## src/rtl/regfile_write_arbiter.sv

```systemverilog
`default_nettype none
// ============================================================================
// Module      : regfile_write_arbiter
// Description : Write-port sequencer for the register file. It clears every
//               entry one per cycle, then arbitrates two requesters round-robin.
// Revision    : 1.0
// ============================================================================
module regfile_write_arbiter #(
  parameter int DATA_W = 4,
  parameter int ADDR_W = 4,
  parameter int DEPTH  = 16
) (
  input  logic              clk,
  input  logic              rst,
  input  logic              clear_req,
  input  logic [1:0]        req,
  input  logic [ADDR_W-1:0] addr0,
  input  logic [DATA_W-1:0] data0,
  input  logic [ADDR_W-1:0] addr1,
  input  logic [DATA_W-1:0] data1,
  output logic [1:0]        gnt,
  output logic              wr_en,
  output logic [ADDR_W-1:0] wr_addr,
  output logic [DATA_W-1:0] wr_data,
  output logic              busy
);

  typedef enum logic [0:0] {
    ST_CLEAR = 1'b0,
    ST_RUN   = 1'b1
  } state_t;

  localparam logic [ADDR_W-1:0] c_last_ptr = ADDR_W'(DEPTH - 1);

  state_t            r_state;
  logic [ADDR_W-1:0] r_clr_ptr;
  logic              r_last_gnt;

  logic [1:0]        w_gnt;
  logic              w_wr_en;
  logic [ADDR_W-1:0] w_wr_addr;
  logic [DATA_W-1:0] w_wr_data;
  logic              w_busy;

  // Outputs are combinational so a grant and its write share one posedge.
  always_comb begin
    w_gnt     = 2'b00;
    w_wr_en   = 1'b0;
    w_wr_addr = '0;
    w_wr_data = '0;
    w_busy    = 1'b1;
    if (rst) begin
      if (r_state == ST_CLEAR) begin
        w_wr_en   = 1'b1;
        w_wr_addr = r_clr_ptr;
      end else begin
        w_busy = 1'b0;
        // A clear request outranks any pending write this cycle.
        if (!clear_req) begin
          case (req)
            2'b01:   w_gnt = 2'b01;
            2'b10:   w_gnt = 2'b10;
            2'b11:   w_gnt = r_last_gnt ? 2'b01 : 2'b10;
            default: w_gnt = 2'b00;
          endcase
          w_wr_en = |w_gnt;
          if (w_gnt[0]) begin
            w_wr_addr = addr0;
            w_wr_data = data0;
          end else if (w_gnt[1]) begin
            w_wr_addr = addr1;
            w_wr_data = data1;
          end
        end
      end
    end
  end

  always_ff @(posedge clk) begin
    if (!rst) begin
      r_state    <= ST_CLEAR;
      r_clr_ptr  <= '0;
      r_last_gnt <= 1'b1;
    end else begin
      case (r_state)
        ST_CLEAR: begin
          if (r_clr_ptr == c_last_ptr) begin
            r_clr_ptr <= '0;
            r_state   <= ST_RUN;
          end else begin
            r_clr_ptr <= r_clr_ptr + ADDR_W'(1);
          end
        end
        default: begin
          if (clear_req) begin
            r_state   <= ST_CLEAR;
            r_clr_ptr <= '0;
          end else if (w_gnt[0]) begin
            r_last_gnt <= 1'b0;
          end else if (w_gnt[1]) begin
            r_last_gnt <= 1'b1;
          end
        end
      endcase
    end
  end

  assign gnt     = w_gnt;
  assign wr_en   = w_wr_en;
  assign wr_addr = w_wr_addr;
  assign wr_data = w_wr_data;
  assign busy    = w_busy;

endmodule
`default_nettype wire

```

## config.mk

```make
export PLATFORM = ihp-sg13g2
export DESIGN_NAME = regfile_write_arbiter
export DESIGN_NICKNAME = d
export VERILOG_FILES = /design/src/rtl/regfile_write_arbiter.sv
export SDC_FILE = /design/constraint.sdc
export NUM_CORES = 1
export LEC_CHECK = 0
export BUFFER_PORTS_ARGS = -buffer_cell sg13g2_buf_2
export CAP_MARGIN = 20
export CORE_AREA = 20 20 83 86
export DETAILED_ROUTE_END_ITERATION = 10
export DIE_AREA = 0 0 103 106
export PLACE_DENSITY_LB_ADDON = 0.08
export SYNTH_ARGS = -nofsm -noshare
export SYNTH_HDL_FRONTEND = slang
export SYNTH_SLANG_ARGS = --single-unit
```

## constraint.sdc

```tcl
create_clock -name clk -period 1.1 [get_ports clk]
set_input_delay 0.22 -clock clk [delete_from_list [all_inputs] [get_ports clk]]
set_output_delay 0.22 -clock clk [all_outputs]
set_load 0.01 [all_outputs]
```

==> out/qor.csv, run 1 <==
metric,value,unit
vias,666,
Crit-path slowest cell,dfrbpq_1,
Max-cap violations,0,
Comb power frac,0.157,
Mapped Area,1020,sq um
drt wl/cell,21.6,microns
Clock transition at path regs,0.04,ns
Buffers on Ports,32,
pin count of the biggest net entering global routing,9,
max-fanout violation count,0,
Slew Limit Fails,0,
main combinational cell family by area after synthesis,simple AND/OR/NAND/NOR gates,
Core ar.,3770,sq um
Fin Hold WS,0.325,ns
DIE AREA,10900,sq um
crit end category,primary output,
failing checks,setup timing,
Final Instance Count excl. Fillers,133,
dpl cells,126,
Post-CTS Hold Fix Bufs,0,
n_diodes,0,
Yosys reg bits,6,
Area Overhead vs Synth,55.7,%
Initial Utilization,0.269,
synthesized area per cell,12.7,sq um
Rel. slew slack,0.926,
Crit path largest cell delay,0.19,ns
first-pass GRT wire length,4.56,mm
fraction of synthesized area in multiplexers,0.0179,
clock power share,0.212,
final setup fails,8,
Lkg Pwr,0.141,uW
Clock Tree Root,buf_2,
# clock sinks,6,
crit path DAT,0.93,ns
Final Hold Viols,0,
hold crit path type,reg -> reg,
# IOs,33,
Routed Antenna Nets,0,
TritonRoute pass-1 iters,4,
antenna violations before repair,0,
RePlAce Congestion,0.524,
Crit path max-delay family,buffers and inverters,
crit path time final,1.15,ns
Iteration-0 DRC Markers,46,
final net count,156,
xor/xnor cell area share of the yosys netlist,0,
worst-path maximum fanout,4,
TritonCTS clock tree,done,
final worst-path cycle share,1.04,
Peak VDD IR,2.67,mV
Tap Count,0,
pre-CTS setup slack,-0.0975,ns
total track usage,0.0382,
routed vias/inst,5.01,
switching power,90.9,uW
Rows,16,
Fmax achieved,871,MHz
Worst Tran Pin Value,0.184,ns
Main synth FF type,dfrbpq_1,
most frequent CP cell,buf_2,
Gate Count Post-Synth,80,
CP required,0.88,ns
CP Class,reg -> out,
Num CTS Buffers,3,
drt total wl,2.88,mm
share of layout cells above drive strength 1,0.398,
skew final,0.000567,ns
Post-route DRC,0,
dpl hpwl,2.40,mm
vias in the first global route,744,
die height,106,microns
outcome,"complete, but fails checks",
simple-gate share of the synthesized area,0.395,
H-tree depth,1,
YS warnings,1,
count of cell types in the netlist,21,
Worst Setup Start Kind,register,
critical path cell sequence,"nand3b_1, buf_4, buf_2, nor4_2, a21o_1, buf_2",
Compound-Gate Fraction of Synth Area,0.161,
Die X,103,microns
sequential area share after synthesis,0.289,
Final WS setup,-0.0483,ns
Sequential Power Share,0.631,
FILL cells,270,
maximum root-to-sink buffer count,2,
cell-internal power,389,uW
RSZ-0062 raised after global routing,yes,
PD cells,304,nW/um^2
worst skew pair latency,0.14,ns
GRT Residual Overflow,0,
worst path bufs/invs,3,
Sw Ratio,0.189,
## final timing paths
check / start / endpoint / slack, ns / cells after the start
max: r_state$_SDFF_PN0_ / wr_data[2] / -0.05 / 6
min: r_clr_ptr[3]$_SDFFE_PN0P_ / r_state$_SDFF_PN0_ / 0.32 / 2
max reg2reg: r_state$_SDFF_PN0_ / r_last_gnt$_SDFFE_PN1P_ / 0.23 / 4
min reg2reg: r_clr_ptr[3]$_SDFFE_PN0P_ / r_state$_SDFF_PN0_ / 0.32 / 2
## cells in the mapped netlist, types with 2 or more instances
| master | count | area (sq um) |
|---|---|---|
| inv_1 | 13 | 70.8 |
| nor4_1 | 8 | 87.1 |
| a21oi_1 | 7 | 63.5 |
| dfrbpq_1 | 6 | 294 |
| nand2_1 | 6 | 43.5 |
| a21o_1 | 5 | 63.5 |
| and2_1 | 5 | 45.4 |
| nor3_1 | 5 | 45.4 |
| o21ai_1 | 4 | 36.3 |
| or3_1 | 4 | 50.8 |
| nor2_1 | 3 | 21.8 |
| buf_8 | 2 | 47.2 |
| nand3b_1 | 2 | 25.4 |
| nand4_1 | 2 | 21.8 |
| nor2b_1 | 2 | 18.1 |
## routing by layer
metal | global-route usage | up-vias | routed length (microns)
Metal5 | 0 | - | 0
Metal4 | 0 | 0 | 0
Metal3 | 0.0596 | 0 | 1310
Metal2 | 0.0993 | 286 | 1570
Metal1 | - | 380 | -
## worst register-to-register path: stages, from the launching register on
cell	delay [ns]
dfrbpq_1	0.19
buf_2	0.12
nor2b_1	0.21
and3_1	0.17
o21ai_1	0.07
## cell families after synthesis
family	after synthesis
and+or+nand+nor	40
AOI/OAI and AO/OA	16
buffers and inverters	16
DFF	6
muxes	1
other	1
## layout make-up
| class | instances | area [sq um] | share of cell area |
|---|---|---|---|
| timing repair buffer | 48 | 466 | 0.295 |
| clock buffer | 3 | 27.2 | 0.0172 |
| inverter | 13 | 70.8 | 0.0447 |
| sequential | 6 | 294 | 0.186 |
| multi-input combinational | 57 | 680 | 0.430 |
| tie | 6 | 43.5 | 0.0275 |
## metrics by stage
stage               total power (uW)  cell area (sq um)  setup TNS (ns)  utilization
floorplan                        334               1050               0            -
global placement                 378               1370          -0.553        0.363
detailed placement               378               1370          -0.617        0.363
CTS                              485               1570          -0.237        0.417
global route                     506               1580          -0.993        0.419
finish                           480               1580          -0.240        0.419
## flip-flops by register name (all words and copies together) (netlist names)
register and cells:
r_clr_ptr 4, r_last_gnt 1, r_state 1
## power groups by stage
| stage | registers, uW | logic (uW) | clock network (uW) |
|---|---|---|---|
| after global routing | 304 | 85.1 | 117 |
| final | 303 | 75.2 | 102 |
| after CTS | 303 | 76.0 | 106 |
| after global placement | 307 | 71.1 | 0 |
| after detailed placement | 306 | 71.5 | 0 |
| after floorplan | 305 | 29.4 | 0 |
## cells in the final DEF, fill, tap and decap left out, drive strengths merged
cell	instances
a21o	5
a21oi	7
and2	5
and3	1
buf	51
dfrbpq	6
inv	13
mux2	1
nand2	6
nand3b	2
nand4	2
nor2	3
nor2b	3
nor3	6
nor4	8
o21ai	4
or3	4
tiehi	6
## what timing repair did
item	in CTS	in global routing
setup buffers	4	0
gates resized for setup	14	1
pin swaps	9	7
setup endpoints to repair	10	10
Power figures use the tool's default switching activity.
==> inputs of run 2 (changes only) <==
CORE_AREA = default   (was 20 20 83 86)
CORE_MARGIN = 20   (was default)
CORE_UTILIZATION = 25   (was default)
DIE_AREA = default   (was 0 0 103 106)
==> out/qor.csv, run 2 (synthesis gave the netlist of run 1 again) <==
metric,value,unit,change
Routed Antenna Nets,0,,unchanged
pin count of the biggest net entering global routing,9,,unchanged
final worst-path cycle share,1.06,,+0.0148
Worst Tran Pin Value,0.202,ns,+0.0176 ns
worst path bufs/invs,3,,unchanged
Crit path largest cell delay,0.19,ns,about the same
Buffers on Ports,32,,unchanged
GRT Residual Overflow,0,,unchanged
Clock transition at path regs,0.05,ns,about the same
Core ar.,3830,sq um,+1.5%
routed vias/inst,5.32,,+6.2%
most frequent CP cell,buf_4,,
n_diodes,0,,unchanged
CP required,0.88,ns,about the same
Num CTS Buffers,3,,unchanged
TritonCTS clock tree,done,,
PD cells,317,nW/um^2,+4.3%
vias,702,,+5.4%
Tap Count,0,,unchanged
FF/Latch Area,294,sq um,unchanged
first-pass GRT wire length,4.69,mm,+3.0%
CP Class,reg -> out,,
crit path DAT,0.94,ns,about the same
share of layout cells above drive strength 1,0.409,,+0.0106
Fin Hold WS,0.313,ns,-0.0115 ns
Die X,104,microns,+0.73%
final net count,155,,-0.64%
max reg flops,4,,unchanged
critical path cell sequence,"nand3b_1, buf_4, buf_4, nor4_2, a21o_1, buf_2",,
FILL cells,265,,-1.9%
final instance area,1550,sq um,-2.3%
final setup fails,9,,+1
"commonest cells after routing, fill and taps aside","buf_2 (39), inv_1 (13), buf_1 (8)",,
multi-input logic area,673,sq um,-1.1%
worst skew pair latency,0.15,ns,about the same
Fmax achieved,859,MHz,-1.4%
Biggest register,r_clr_ptr,,
Lkg Pwr,0.147,uW,+4.2%
dpl hpwl,2.40,mm,-0.13%
# IOs,33,,unchanged
drt wl/cell,22.6,microns,+4.5%
Rows,16,,unchanged
crit path time final,1.16,ns,+0.0162 ns
Crit-path slowest cell,dfrbpq_1,,
Placed Area,1400,sq um,+2.2%
Slew Limit Fails,0,,unchanged
Top Registers,"r_clr_ptr x4, r_last_gnt x1, r_state x1",,
"commonest non-fill, non-tap cell in the layout",buf_2,,
DIE AREA,10800,sq um,-1.4%
Crit path max-delay family,buffers and inverters,,
Post-CTS Hold Fix Bufs,0,,unchanged
H-tree depth,1,,unchanged
antenna violations before repair,0,,unchanged
total track usage,0.0407,,+0.00248
maximum root-to-sink buffer count,2,,unchanged
Initial Utilization,0.265,,-0.00408
skew final,0.00857,ns,+0.00801 ns
Rel. slew slack,0.919,,-0.00704
worst-path maximum fanout,7,,+3
RSZ-0062 raised after global routing,yes,,
outcome,"complete, but fails checks",,
Post-route DRC,0,,unchanged
Final WS setup,-0.0645,ns,-0.0162 ns
# clock sinks,6,,unchanged
drt total wl,2.99,mm,+3.7%
RePlAce Congestion,0.520,,-0.76%
vias in the first global route,752,,+1.1%
Max-cap violations,0,,unchanged
Worst Setup Start Kind,register,,
Iteration-0 DRC Markers,34,,-26%
failing checks,setup timing,,
max-fanout violation count,0,,unchanged
TritonRoute pass-1 iters,4,,unchanged
Final Hold Viols,0,,unchanged
Clock Tree Root,buf_2,,
Peak VDD IR,2.29,mV,-14%
die height,104,microns,-2.1%
Area Overhead vs Synth,52.1,%,
crit end category,primary output,,
hold crit path type,in -> reg,,
-- run 2: changes by cell type in the layout (fill, tap and decap cells not counted) --
cell | before | now
nor4_2 | 8 | 6
nor3_2 | 2 | 4
buf_1 | 10 | 8
buf_4 | 1 | 2
buf_8 | 3 | 1
nor4_1 | 0 | 2
buf_2 | 37 | 39
nor3_1 | 4 | 2
-- run 2: final cells by class --
| class | instances | share of cell area |
|---|---|---|
| sequential | 6 | 0.190 |
| tie | 6 | 0.0282 |
| timing repair buffer | 47 | 0.283 |
| multi-input combinational | 57 | 0.435 |
| inverter | 13 | 0.0458 |
| clock buffer | 3 | 0.0176 |
-- run 2: per-stage QoR --
stage / total power [uW] / std cells / worst slack [ns] / TNS [ns] / utilization
after floorplan: 334 / 85 / 0.121 / 0 / -
after global placement: 378 / 127 / -0.0411 / -0.140 / 0.366
after detailed placement: 378 / 127 / -0.0594 / -0.206 / 0.366
after CTS: 493 / 132 / -0.0751 / -0.522 / 0.397
after global routing: 516 / 132 / -0.152 / -1.20 / 0.403
final: 489 / 132 / -0.0645 / -0.409 / 0.403
-- run 2: timing repair --
item,4_1_cts,5_1_grt
setup buffers,2,0
gates resized for setup,9,5
endpoints found under the setup margin,9,10
pin swaps,7,6
-- run 2: path summary, 6_finish.rpt --
path	cells past startpoint	to	slack, ns	startpoint
worst max-delay path	6	wr_data[0]	-0.06	r_state$_SDFF_PN0_
worst min-delay path	3	r_last_gnt$_SDFFE_PN1P_	0.31	rst
worst min register to register	2	r_state$_SDFF_PN0_	0.34	r_clr_ptr[3]$_SDFFE_PN0P_
worst max register to register	5	r_last_gnt$_SDFFE_PN1P_	0.13	r_state$_SDFF_PN0_
-- run 2: worst min-delay path: stages --
cell	delay [ns]
buf_2	0.06
buf_2	0.09
o21ai_1	0.05
-- run 2: layer usage --
| metal | up-vias | routed length (microns) | GRT usage |
|---|---|---|---|
| Metal3 | 14 | 1290 | 0.0672 |
| Metal1 | 378 | - | - |
| Metal2 | 310 | 1640 | 0.0999 |
| Metal5 | - | 0 | 0 |
| Metal4 | 0 | 54 | 0 |
-- run 2: where the power goes --
group / switching (uW) / total, uW / internal [uW]
Sequential: 6.55 / 303 / 297
Combinational: 36.9 / 75.7 / 38.9
Clock: 56.3 / 110 / 53.7
Total: 99.8 / 489 / 390
